[src/rtl/hazard_stall_ctrl_if.sv]
// Pipeline-side bundle for the hazard/stall sequencer.
// master = pipeline datapath, slave = hazard_stall_ctrl.
interface hazard_stall_ctrl_if #(
    parameter int CNT_W = 16
);
    logic [31:0]      Instruction_IN;
    logic             IDEX_MemRead;
    logic             IDEX_RegWrite;
    logic [4:0]       IDEX_RegD;
    logic             EXMEM_MemRead;
    logic [4:0]       EXMEM_RegD;
    logic             Mem_Ready;
    logic             Stall_PC;
    logic             Stall_IFID;
    logic             Bubble_IDEX;
    logic             Freeze_All;
    logic [CNT_W-1:0] Stall_Cycles;
    logic             Timeout_Err;

    modport master (
        output Instruction_IN,
        output IDEX_MemRead,
        output IDEX_RegWrite,
        output IDEX_RegD,
        output EXMEM_MemRead,
        output EXMEM_RegD,
        output Mem_Ready,
        input  Stall_PC,
        input  Stall_IFID,
        input  Bubble_IDEX,
        input  Freeze_All,
        input  Stall_Cycles,
        input  Timeout_Err
    );

    modport slave (
        input  Instruction_IN,
        input  IDEX_MemRead,
        input  IDEX_RegWrite,
        input  IDEX_RegD,
        input  EXMEM_MemRead,
        input  EXMEM_RegD,
        input  Mem_Ready,
        output Stall_PC,
        output Stall_IFID,
        output Bubble_IDEX,
        output Freeze_All,
        output Stall_Cycles,
        output Timeout_Err
    );
endinterface

[src/rtl/hazard_stall_ctrl.sv]
// Hazard sequencer: load-use / branch-operand stalls and memory-wait freeze,
// with a saturating stall counter and a sticky memory-wait timeout flag.
module hazard_stall_ctrl #(
    parameter int CNT_W          = 16,
    parameter int FREEZE_TIMEOUT = 255
) (
    input logic               CLOCK,
    input logic               RESET,
    hazard_stall_ctrl_if.slave hs
);
    typedef enum logic [1:0] {
        RUN    = 2'd0,
        STALL  = 2'd1,
        FREEZE = 2'd2
    } state_t;

    localparam logic [15:0] TMO = FREEZE_TIMEOUT[15:0];

    state_t           state_q, state_d;
    state_t           sv_state_q, sv_state_d;
    state_t           eff_state;
    logic [1:0]       cnt_q, cnt_d;
    logic [1:0]       sv_cnt_q, sv_cnt_d;
    logic [1:0]       eff_cnt;
    logic [15:0]      frz_q, frz_d;
    logic             tout_q, tout_d;
    logic [CNT_W-1:0] cyc_q, cyc_d;

    logic [5:0] op;
    logic [4:0] rs;
    logic [4:0] rt;
    logic       rt_src;
    logic       is_br;
    logic       idex_hit;
    logic       exmem_hit;
    logic       lu;
    logic       br_ex;
    logic       br_mem;
    logic [1:0] n_len;
    logic       stall;
    logic       bubble;
    logic       freeze;
    logic       stall_pc;

    assign op = hs.Instruction_IN[31:26];
    assign rs = hs.Instruction_IN[25:21];
    assign rt = hs.Instruction_IN[20:16];

    always_comb begin
        rt_src = 1'b0;
        case (op)
            6'h00, 6'h04, 6'h05, 6'h2B: rt_src = 1'b1;
            default:                    rt_src = 1'b0;
        endcase
    end

    assign is_br = (op == 6'h04) || (op == 6'h05);

    // $0 is never a real producer, so it cannot create a dependence
    assign idex_hit  = (hs.IDEX_RegD != 5'd0) &&
                       ((hs.IDEX_RegD == rs) ||
                        (rt_src && (hs.IDEX_RegD == rt)));
    assign exmem_hit = (hs.EXMEM_RegD != 5'd0) &&
                       ((hs.EXMEM_RegD == rs) ||
                        (rt_src && (hs.EXMEM_RegD == rt)));

    assign lu     = hs.IDEX_MemRead && idex_hit;
    assign br_ex  = is_br && hs.IDEX_RegWrite && idex_hit;
    assign br_mem = is_br && hs.EXMEM_MemRead && exmem_hit;

    always_comb begin
        n_len = 2'd0;
        if (lu || br_mem || br_ex) begin
            n_len = 2'd1;
        end
        if (br_ex && hs.IDEX_MemRead) begin
            n_len = 2'd2;
        end
    end

    always_comb begin
        state_d    = state_q;
        cnt_d      = cnt_q;
        sv_state_d = sv_state_q;
        sv_cnt_d   = sv_cnt_q;
        eff_state  = state_q;
        eff_cnt    = cnt_q;
        stall      = 1'b0;
        bubble     = 1'b0;
        freeze     = 1'b0;

        // leaving FREEZE behaves as the restored state in the same cycle
        if (state_q == FREEZE) begin
            eff_state = sv_state_q;
            eff_cnt   = sv_cnt_q;
        end

        if (!hs.Mem_Ready) begin
            freeze = 1'b1;
            stall  = 1'b1;
            if (state_q != FREEZE) begin
                sv_state_d = state_q;
                sv_cnt_d   = cnt_q;
                state_d    = FREEZE;
            end
        end else begin
            state_d = eff_state;
            cnt_d   = eff_cnt;
            case (eff_state)
                RUN: begin
                    if (n_len != 2'd0) begin
                        stall  = 1'b1;
                        bubble = 1'b1;
                        if (n_len == 2'd2) begin
                            cnt_d   = 2'd1;
                            state_d = STALL;
                        end
                    end
                end
                STALL: begin
                    stall  = 1'b1;
                    bubble = 1'b1;
                    if (eff_cnt <= 2'd1) begin
                        cnt_d   = 2'd0;
                        state_d = RUN;
                    end else begin
                        cnt_d = eff_cnt - 2'd1;
                    end
                end
                default: begin
                    cnt_d   = 2'd0;
                    state_d = RUN;
                end
            endcase
        end
    end

    always_comb begin
        frz_d  = frz_q;
        tout_d = tout_q;
        if (!hs.Mem_Ready) begin
            if (frz_q < TMO) begin
                frz_d = frz_q + 16'd1;
                if ((frz_q + 16'd1) == TMO) begin
                    tout_d = 1'b1;
                end
            end
        end else begin
            frz_d = 16'd0;
        end
    end

    assign stall_pc = stall && RESET;

    always_comb begin
        cyc_d = cyc_q;
        if (stall_pc && (cyc_q != {CNT_W{1'b1}})) begin
            cyc_d = cyc_q + 1'b1;
        end
    end

    always_ff @(posedge CLOCK) begin
        if (!RESET) begin
            state_q    <= RUN;
            cnt_q      <= 2'd0;
            sv_state_q <= RUN;
            sv_cnt_q   <= 2'd0;
            frz_q      <= 16'd0;
            tout_q     <= 1'b0;
            cyc_q      <= '0;
        end else begin
            state_q    <= state_d;
            cnt_q      <= cnt_d;
            sv_state_q <= sv_state_d;
            sv_cnt_q   <= sv_cnt_d;
            frz_q      <= frz_d;
            tout_q     <= tout_d;
            cyc_q      <= cyc_d;
        end
    end

    assign hs.Stall_PC     = stall_pc;
    assign hs.Stall_IFID   = stall_pc;
    assign hs.Bubble_IDEX  = bubble && RESET;
    assign hs.Freeze_All   = freeze && RESET;
    assign hs.Timeout_Err  = tout_q && RESET;
    assign hs.Stall_Cycles = cyc_q;
endmodule

[src/flat_wrapper.sv]
// flat-port wrapper written by rule: the top's interface ports become plain ports
module hazard_stall_ctrl_flat 
#(
    parameter int CNT_W          = 16,
    parameter int FREEZE_TIMEOUT = 255
)
  (CLOCK, RESET, hs_Instruction_IN, hs_IDEX_MemRead, hs_IDEX_RegWrite, hs_IDEX_RegD, hs_EXMEM_MemRead, hs_EXMEM_RegD, hs_Mem_Ready, hs_Stall_PC, hs_Stall_IFID, hs_Bubble_IDEX, hs_Freeze_All, hs_Stall_Cycles, hs_Timeout_Err);
  hazard_stall_ctrl_if #(.CNT_W(CNT_W)) hs_i ();
  input logic CLOCK;
  input logic RESET;
  input wire logic [$bits(hs_i.Instruction_IN)-1:0] hs_Instruction_IN;
  input wire logic [$bits(hs_i.IDEX_MemRead)-1:0] hs_IDEX_MemRead;
  input wire logic [$bits(hs_i.IDEX_RegWrite)-1:0] hs_IDEX_RegWrite;
  input wire logic [$bits(hs_i.IDEX_RegD)-1:0] hs_IDEX_RegD;
  input wire logic [$bits(hs_i.EXMEM_MemRead)-1:0] hs_EXMEM_MemRead;
  input wire logic [$bits(hs_i.EXMEM_RegD)-1:0] hs_EXMEM_RegD;
  input wire logic [$bits(hs_i.Mem_Ready)-1:0] hs_Mem_Ready;
  output wire logic [$bits(hs_i.Stall_PC)-1:0] hs_Stall_PC;
  output wire logic [$bits(hs_i.Stall_IFID)-1:0] hs_Stall_IFID;
  output wire logic [$bits(hs_i.Bubble_IDEX)-1:0] hs_Bubble_IDEX;
  output wire logic [$bits(hs_i.Freeze_All)-1:0] hs_Freeze_All;
  output wire logic [$bits(hs_i.Stall_Cycles)-1:0] hs_Stall_Cycles;
  output wire logic [$bits(hs_i.Timeout_Err)-1:0] hs_Timeout_Err;
  assign hs_i.Instruction_IN = hs_Instruction_IN;
  assign hs_i.IDEX_MemRead = hs_IDEX_MemRead;
  assign hs_i.IDEX_RegWrite = hs_IDEX_RegWrite;
  assign hs_i.IDEX_RegD = hs_IDEX_RegD;
  assign hs_i.EXMEM_MemRead = hs_EXMEM_MemRead;
  assign hs_i.EXMEM_RegD = hs_EXMEM_RegD;
  assign hs_i.Mem_Ready = hs_Mem_Ready;
  assign hs_Stall_PC = hs_i.Stall_PC;
  assign hs_Stall_IFID = hs_i.Stall_IFID;
  assign hs_Bubble_IDEX = hs_i.Bubble_IDEX;
  assign hs_Freeze_All = hs_i.Freeze_All;
  assign hs_Stall_Cycles = hs_i.Stall_Cycles;
  assign hs_Timeout_Err = hs_i.Timeout_Err;
  hazard_stall_ctrl #(.CNT_W(CNT_W), .FREEZE_TIMEOUT(FREEZE_TIMEOUT)) u_core (.CLOCK(CLOCK), .RESET(RESET), .hs(hs_i));
endmodule
[config.mk]
export PLATFORM = asap7
export DESIGN_NAME = hazard_stall_ctrl_flat
export DESIGN_NICKNAME = d
export VERILOG_FILES = /design/src/rtl/hazard_stall_ctrl_if.sv /design/src/rtl/hazard_stall_ctrl.sv /design/src/flat_wrapper.sv
export SDC_FILE = /design/constraint.sdc
export NUM_CORES = 1
export LEC_CHECK = 0
export CELL_PAD_IN_SITES_DETAIL_PLACEMENT = 0
export CELL_PAD_IN_SITES_GLOBAL_PLACEMENT = 2
export CORE_AREA = 1 1 10.8 10
export CORNER = BC
export DETAILED_ROUTE_END_ITERATION = 12
export DIE_AREA = 0 0 11.8 11
export DONT_BUFFER_PORTS = 1
export PLACE_DENSITY = 0.88
export SYNTH_ARGS = -nofsm -noshare
export SYNTH_HDL_FRONTEND = slang
export SYNTH_SLANG_ARGS = --single-unit
[constraint.sdc]
# times in ps, capacitances in fF
create_clock -name CLOCK -period 480 [get_ports CLOCK]
set_input_delay 96 -clock CLOCK [delete_from_list [all_inputs] [get_ports CLOCK]]
set_output_delay 96 -clock CLOCK [all_outputs]
set_load 5 [all_outputs]
=== After elaboration in Yosys (flattened, before gate mapping) ===
Cells that the tools add are included.

* Output and inout port bits: 21
* Word-level logic and storage cells: 77
* Register bits after elaboration: 41
* Input port bits: 48

* Muxes and demuxes: 20
* Bitwise operators: 2
* $lt $le $gt $ge: 2
* Reductions and logical operators: 30
* Equality and inequality tests: 13
* Add/sub/neg operators: 3

{| class="wikitable"
|+ Operator list
! cell !! number
|-
| 16-bit by 1-bit adder with 16-bit output (second input constant) || 2
|-
| 2-bit two-way mux || 11
|-
| 5-bit equality test || 4
|-
| 16-bit by 8-bit equality test with 1-bit output (second input constant) || 1
|-
| 16-bit by 8-bit < comparator with 1-bit output (second input constant) || 1
|-
| 16-bit inequality test (second input constant) || 1
|-
| 1-bit logical AND || 15
|-
| 6-bit by 3-bit equality test with 1-bit output (second input constant) || 2
|-
| 5-bit nonzero test || 2
|-
| 2-bit one-hot mux with 2 select lines || 2
|-
| 6-bit equality test (second input constant) || 1
|-
| 6-bit zero test || 1
|-
| 1-bit two-way mux || 6
|-
| 1-bit logical OR || 5
|-
| 2-bit equality test (second input constant) || 2
|-
| 2-bit nonzero test || 2
|-
| 4-bit OR reduction || 1
|-
| 3-bit AND reduction || 1
|-
| 2-bit by 1-bit equality test with 1-bit output (second input constant) || 1
|-
| 2-bit by 1-bit less-or-equal comparator with 1-bit output (second input constant) || 1
|-
| 2-bit zero test || 1
|-
| 2-bit inequality test (second input constant) || 1
|-
| 1-bit inverter || 2
|-
| 1-bit one-hot mux with 2 select lines || 1
|-
| other kinds (3) || 3
|}

=== Depth between registers and ports, before layout ===
Gate-level depths: netlist of run 1.

* Word-level depth: 17
* Depth in mapped cells: 9
* Gate-level depth less buffers: 8

=== Least setup slack after synthesis of run 1 ===
No wires, ideal clock.

* Path kind: input port to output port
* From: input hs_Instruction_IN[27]
* To: output hs_Stall_PC
* Path slack: 110.2 ps
* Data arrival time: 273.8 ps
* Data required time: 384.0 ps
* Stages on the path: 8
* Buffers on the path: 2
* Cells stage by stage: OR4x1 OR3x1 AO221x1 AO21x1 AND3x1 INVx2 BUFx4 BUFx2

* Word-level cells in the longest chain between the ends: 16
* Elaborated cells on any way between the ends: 28
* Classes of those cells: 3 x eq/ne; 6 x mux; 19 x reduce/logical

{| class="wikitable"
|+ RTL lines
! item !! RTL line !! source
|-
| start, declared || flat_wrapper.sv:11 || <nowiki>input wire logic [$bits(hs_i.Instruction_IN)-1:0] hs_Instruction_IN;</nowiki>
|-
| 6-bit equality test, or another cell as far along || hazard_stall_ctrl.sv:51 || <nowiki>case (op)</nowiki>
|-
| 4-bit OR reduction || hazard_stall_ctrl.sv:51 ||
|-
| 1-bit two-way mux || hazard_stall_ctrl.sv:51 ||
|-
| 1-bit logical AND (on tied branches) || hazard_stall_ctrl.sv:62, hazard_stall_ctrl.sv:65 ||
|-
| 1-bit logical OR (on tied branches) || hazard_stall_ctrl.sv:61, hazard_stall_ctrl.sv:64 ||
|-
| 1-bit logical AND (on tied branches) || hazard_stall_ctrl.sv:60, hazard_stall_ctrl.sv:63 ||
|-
| 1-bit logical AND (on tied branches) || hazard_stall_ctrl.sv:67, hazard_stall_ctrl.sv:69 ||
|-
| 1-bit logical OR (2 in a row) || hazard_stall_ctrl.sv:73 || <nowiki>if (lu || br_mem || br_ex) begin</nowiki>
|-
| 1-bit two-way mux || hazard_stall_ctrl.sv:73 ||
|-
| 2-bit two-way mux * || hazard_stall_ctrl.sv:76 || <nowiki>if (br_ex && hs.IDEX_MemRead) begin</nowiki>
|-
| 2-bit nonzero test * || hazard_stall_ctrl.sv:111 || <nowiki>if (n_len != 2'd0) begin</nowiki>
|-
| 1-bit two-way mux * || hazard_stall_ctrl.sv:111 ||
|-
| 1-bit one-hot mux with 2 select lines * || hazard_stall_ctrl.sv:109 || <nowiki>case (eff_state)</nowiki>
|-
| 1-bit two-way mux * || hazard_stall_ctrl.sv:98 || <nowiki>if (!hs.Mem_Ready) begin</nowiki>
|-
| 1-bit logical AND * || hazard_stall_ctrl.sv:153 || <nowiki>assign stall_pc = stall && RESET;</nowiki>
|-
| end, declared || flat_wrapper.sv:18 || <nowiki>output wire logic [$bits(hs_i.Stall_PC)-1:0] hs_Stall_PC;</nowiki>
|}

Mark *: on every way between the ends. The rest lies on a longest branch, timed or not.

=== Final worst setup path of run 1 ===
Ends and elaborated chain as after synthesis.

==> results.md, run 1 <==
* CTS tree: built
* Clk Latency, worst-skew pair at 41 ps
* Count leader, synth: DFFHQNx1
* Final setup margin at 114.5 ps
* Setup_tns at 0 ps
* Gate count of the mapped netlist at 272
* Quantity of gates resized following cts at 0
* Syn_nets at 320
* Die width at 11.80 um
* Max IR drop VDD at 0.002352 V
* R2R Path End: u_core.hs.Stall_Cycles[5]
* Req. time, crit path at 384 ps
* Total grt overflow at 0
* Tmin final at 365.5 ps
* Max cap viols at 0
* Status: completed
* Synth area leader: DFFHQNx1
* DRC errors left at 0
* Global-route wire length before repair at 967 um
* Pre-antenna DRT Iters at 3
* Routability Congestion at 0.5547
* Drt wl/cell at 1.774 um
* Clock Root Buffer: BUFx2
* N_diodes at 0
* Global Route Usage Sum at 0.05683
* Post-DRT Antenna Nets at 0
* Fmax at 2736 MHz
* Mapped Area at 34.93 um^2
* Simple-gate share of the synthesized area at 0.3184
* Die Span Y at 11 um
* Slew HR at 0.6328
* DP Worst Slack at 116.9 ps
* Fill cell total of the finished layout at 443
* Critical path class: in2out
* Worst slew pin tran at 117.5 ps
* Synth top area share at 0.3422
* RSZ-0062 raised after global routing: false
* Cells on worst reg2reg path at 7
* Rows at 33
* Synth Flop Type: DFFHQNx1
* Pwr/cell area at 6850 nW/um^2
* Internal reg-to-reg setup slack at 198 ps
* Vias in the first global route at 2167
* Sequential cell area fraction in the yosys report at 0.3422
* Final period utilization at 0.7615
* Port Buffers at 0
* Clk sinks at 41
* Number of CTS-inserted buffers at 5
* # setup viols final at 0
* Hold Path Cell Cnt at 1
* Hold path start: u_core.frz_q[8]
* Nets at 317
* Max Transition Viols Final at 0
* Final hold viol count at 0
* Worst-path fanout max at 27
* Skew final at 3.737 ps
* Post-CTS Setup Repair Bufs at 0
* Reg-to-Reg Start: u_core.hs.Stall_Cycles[0]
* Startpoint Class: input port
* Netlist cell types at 35
* Synth Area per Inst at 0.1284 um^2
* Hold_ws at 37.87 ps
* Fraction of final layout cells sized beyond drive strength 1 at 0.2519
* Wire length on M2 at 247 um
* Synth top cells by count: DFFHQNx1, INVx1, AO21x1, NOR2x1, XOR2x2
* Final Core Density at 0.4232
* Largest family of logic cells by synthesized area: simple AND/OR/NAND/NOR gates
* Final wirelength at 596 um
* CP Data Arrival Time at 270 ps
* Initial core utilization at 0.4011
* Area Overhead vs Synth at 5.508%
* Type of the most critical hold path: reg2reg
* 1st-iter DRT viols at 56
* Vias per cell at 6.667
* Crit end category: output pin
* M4 Wirelength at 66 um
* Via count at 2240
* Post-synth ARST share at 0
* Core Box Area at 87.09 um^2
* FF+latch area at 11.96 um^2
* Clock Tree Buf Depth at 2
* Hold endpoint: u_core.frz_q[8]
* Post-detail-place hpwl at 463.6 um
* CTS Hold Bufs at 0
* Clk slew on worst S/H paths at 30 ps
* XOR/XNOR share of the synthesized area at 0.1102
* Register bit total from synthesis at 41
* M3 routed WL at 249 um
* Top post-synthesis cells by area: DFFHQNx1, XOR2x2, AO21x1
* Htree depth at 2
* IO Pins at 69
* Area of the multi-input gates at 20.32 um^2
* Adder-Cell Fraction of Synth Area at 0
* Synth warn at 1
* Die Area at 129.8 um^2
* Post-synthesis compound-gate area fraction at 0.1532
* Leak at 22.42 nW
* Largest net degree at the start of global routing at 28
-- cells in the final DEF, fill, tap and decap left out, types with 3 or more instances in the layout --
master    instances
AND2x2            6
AND3x1            6
AND3x2           11
AND4x1            3
AO21x1           26
AOI21x1           4
BUFx2             5
DFFHQNx1         41
INVx1            37
NAND2x1          18
NOR2x1           22
NOR3x1            6
OA211x2           7
OA21x2            3
OAI21x1           3
OR2x2             3
OR3x1            14
OR4x1             6
OR5x1             8
XOR2x2           22
-- report_power, final --
part,internal (mW),leakage (nW),total [mW],switching (mW)
clock,0.0451,0.805,0.0935,0.0484
combinational,0.0149,14.9,0.0269,0.0120
sequential,0.130,6.74,0.132,0.00211
total,0.190,22.4,0.252,0.0625
-- metrics by stage --
| stage | cell area, um^2 | cells | total power, mW |
|---|---|---|---|
| final | 36.86 | 336 | 0.2525 |
| after CTS | 36.86 | 336 | 0.2544 |
| after floorplan | 34.93 | 272 | 0.1648 |
| after detailed placement | 35.88 | 328 | 0.1641 |
| after global placement | 35.88 | 328 | 0.1640 |
| after global routing | 36.86 | 336 | 0.2590 |
-- kinds of logic after synthesis --
family,count (synthesis)
xor+xnor,24
buf+inv,48
compound gates,50
flops,41
simple gates,109
-- metal layers --
metal / vias to the layer above / track usage / share of wire
M5: 0 / 0.01907 / 0.054
M3: 116 / 0.1016 / 0.42
M1: 917 / - / -
M6: 0 / 0 / 0
M2: 1174 / 0.1260 / 0.41
M4: 33 / 0.03409 / 0.11
M7: - / 0 / 0
-- how the worst max path moves through the flow --
stage	start	end	slack, ps	depth (start not counted)
after floorplan	hs_Instruction_IN[27]	hs_Stall_PC	110	8
after global placement	hs_Instruction_IN[27]	hs_Stall_PC	117	6
after detailed placement	hs_Instruction_IN[27]	hs_Stall_PC	117	6
after CTS	hs_Instruction_IN[27]	hs_Stall_PC	117	6
after global routing	hs_Instruction_IN[27]	hs_Stall_IFID	109	6
final	hs_Instruction_IN[27]	hs_Stall_PC	115	6
-- sequential cells by signal (all words and copies together), names as in the netlist --
signal	flops
u_core.frz_q	16
u_core.hs.Stall_Cycles	16
u_core.cnt_q	2
u_core.state_q	2
u_core.sv_cnt_q	2
u_core.sv_state_q	2
u_core.tout_q	1
-- area by class of cell --
class / count / area share
clock inverter: 2 / 0.004747
multi-input combinational: 183 / 0.5514
clock buffer: 6 / 0.02176
inverter: 38 / 0.04549
tap: 66 / 0.05222
sequential: 41 / 0.3244
-- critical path: stages --
cell and delay (ps):
OR4x1 31, OR3x1 22, AO221x1 24, AO21x1 17, AND3x1 20, INVx2 48
Note: power is estimated with default switching activity, not from simulation.
==> run 2, diff against run 1 <==
--- a/config.mk
+++ b/config.mk
@@ -7,12 +7,12 @@
 export LEC_CHECK = 0
 export CELL_PAD_IN_SITES_DETAIL_PLACEMENT = 0
 export CELL_PAD_IN_SITES_GLOBAL_PLACEMENT = 2
-export CORE_AREA = 1 1 10.8 10
+export CORE_AREA = 1 1 11.5 10.7
 export CORNER = BC
 export DETAILED_ROUTE_END_ITERATION = 12
-export DIE_AREA = 0 0 11.8 11
+export DIE_AREA = 0 0 12.5 11.7
 export DONT_BUFFER_PORTS = 1
-export PLACE_DENSITY = 0.88
+export PLACE_DENSITY = 0.81
 export SYNTH_ARGS = -nofsm -noshare
 export SYNTH_HDL_FRONTEND = slang
 export SYNTH_SLANG_ARGS = --single-unit
==> constraint.sdc (replaced) <==
# times in ps, capacitances in fF
create_clock -name CLOCK -period 300 [get_ports CLOCK]
set_input_delay 60 -clock CLOCK [delete_from_list [all_inputs] [get_ports CLOCK]]
set_output_delay 60 -clock CLOCK [all_outputs]
set_load 5 [all_outputs]
==> run 2 against run 1 <==
  * Flip-flop and latch count is the same
  * Critical path depth stayed put
  * Sequential share of layout area shrank 0.65 points
  * Core utilization fell by 4.1 points
  * Routed wire length grew 4.2%
  * Non-clock buffer count up 8
  * Register-to-register slack worse by 150 ps
  * Worst setup slack worse by 100 ps
  * Combinational power rose by 73%
  * Worst hold slack got worse by 20 ps
  * Clock power grew 56%
  * Critical path type is now reg2out
  * Critical endpoint is now hs_Stall_IFID
==> results.md, run 2 (synthesis results as in run 1) <==
* Status: completed
* Initial core utilization at 0.3547
* CP top delay family: flip-flops
* Drt wl/cell at 1.790 um
* Nets at 325
* Max IR drop VDD at 0.003442 V
* CP Data Arrival Time at 226 ps
* Clock Root Buffer: BUFx2
* Number of CTS-inserted buffers at 5
* Routability Congestion at 0.5518
* Final hold viol count at 0
* Commonest non-fill, non-tap cell in the layout: DFFHQNx1
* Area Overhead vs Synth at 7.678%
* Clock Tree Buf Depth at 2
* GRT busiest layer: M2
* Post-detail-place hpwl at 487.9 um
* Vias in the first global route at 2169
* Clk Latency, worst-skew pair at 40 ps
* Global-route wire length before repair at 986 um
* Leak at 23.16 nW
* Area of the multi-input gates at 20.32 um^2
* IO Pins at 69
* Worst slew pin tran at 71.69 ps
* GR Util M3 at 0.08928
* # setup viols final at 0
* Crit-path slowest cell: DFFHQNx1
* M2 layer usage reported by global route at 0.1154
* Hold Path Cell Cnt at 1
* Type of the most critical hold path: in2reg
* RSZ-0062 raised after global routing: false
* Fmax at 3497 MHz
* Setup_tns at 0 ps
* Quantity of gates resized following cts at 0
* GR Layer Usage M4 at 0.03320
* Final wirelength at 621 um
* Port Buffers at 0
* Max cap viols at 0
* Stages on worst setup path at 6
* M3 routed WL at 258 um
* Die Area at 146.3 um^2
* Slew HR at 0.7760
* Core Box Area at 98.49 um^2
* 1st-iter DRT viols at 53
* FF+latch area at 11.96 um^2
* Vias per cell at 6.504
* CP Buf/Inv Count at 2
* Startpoint Class: register
* Worst-path fanout max at 10
* Die width at 12.50 um
* Crit end category: output pin
* Commonest cells after routing, fill and taps aside: DFFHQNx1, INVx1, AO21x1, XOR2x2, NOR2x1
* Internal reg-to-reg setup slack at 52 ps
* Max Transition Viols Final at 0
* Final period utilization at 0.9533
* Htree depth at 2
* DRC errors left at 0
* Final Cell Area at 37.62 um^2
* Largest net degree at the start of global routing at 23
* Fill cell total of the finished layout at 473
* Cells on worst reg2reg path at 7
* Post-DRT Antenna Nets at 0
* Die Span Y at 11.70 um
* Reg-to-Reg Start: u_core.hs.Stall_Cycles[3]
* CP peak stage delay at 59 ps
* Total grt overflow at 0
* Tmin final at 286.0 ps
* Hold path start: RESET
* Global Route Usage Sum at 0.05214
* Req. time, crit path at 240 ps
* Skew final at 3.762 ps
* Clk sinks at 41
* Area post-placement at 36.70 um^2
* Wire length on M2 at 251 um
* M4 Wirelength at 76 um
* Worst-path cell chain: NAND2x1 > AO21x1 > AO211x2 > AND3x1 > INVx2 > BUFx3
* Fraction of final layout cells sized beyond drive strength 1 at 0.2708
* Pwr/cell area at 10710 nW/um^2
* Rows at 35
* Via count at 2257
* Pre-antenna DRT Iters at 4
* N_diodes at 0
* CTS Hold Bufs at 0
* Worst Setup SP: u_core.state_q[0]
* Post-CTS Setup Repair Bufs at 0
* Clk slew on worst S/H paths at 29 ps
* CTS tree: built
* Critical path class: reg2out
run 2: final cells by class:
type	instances	area share
Multi-Input combinational cell	183	0.5403
Timing Repair Buffer	8	0.01860
Inverter	38	0.04457
Clock buffer	7	0.02442
Sequential cell	41	0.3178
Tap cell	70	0.05426
run 2: stage by stage:
step	hold WS (ps)	std cells	util	power [mW]	setup slack, ps
6_report	17.57	347	0.3819	0.4028	14.00
5_1_grt	15.04	347	0.3819	0.4132	4.742
4_1_cts	17.61	347	0.3819	0.4051	15.11
3_5_place_dp	36.17	340	0.3726	0.2656	21.95
3_3_place_gp	35.92	340	0.3726	0.2651	20.55
2_1_floorplan	34.76	272	-	0.2636	2.217
run 2: power by group:
group	internal (mW)	switching (mW)	total (mW)
logic	0.0261	0.0205	0.0466
registers	0.208	0.00268	0.211
clock network	0.0749	0.0707	0.146
run 2: layer usage:
metal | up-vias | share of wire
M1 | 932 | -
M2 | 1171 | 0.40
M3 | 126 | 0.42
M4 | 28 | 0.12
M5 | 0 | 0.055
M6 | 0 | 0
M7 | - | 0
run 2: final timing paths:
check / endpoint
max reg2reg: u_core.hs.Stall_Cycles[1]
min reg2reg: u_core.frz_q[13]
max: hs_Stall_IFID
min: u_core.hs.Stall_Cycles[3]
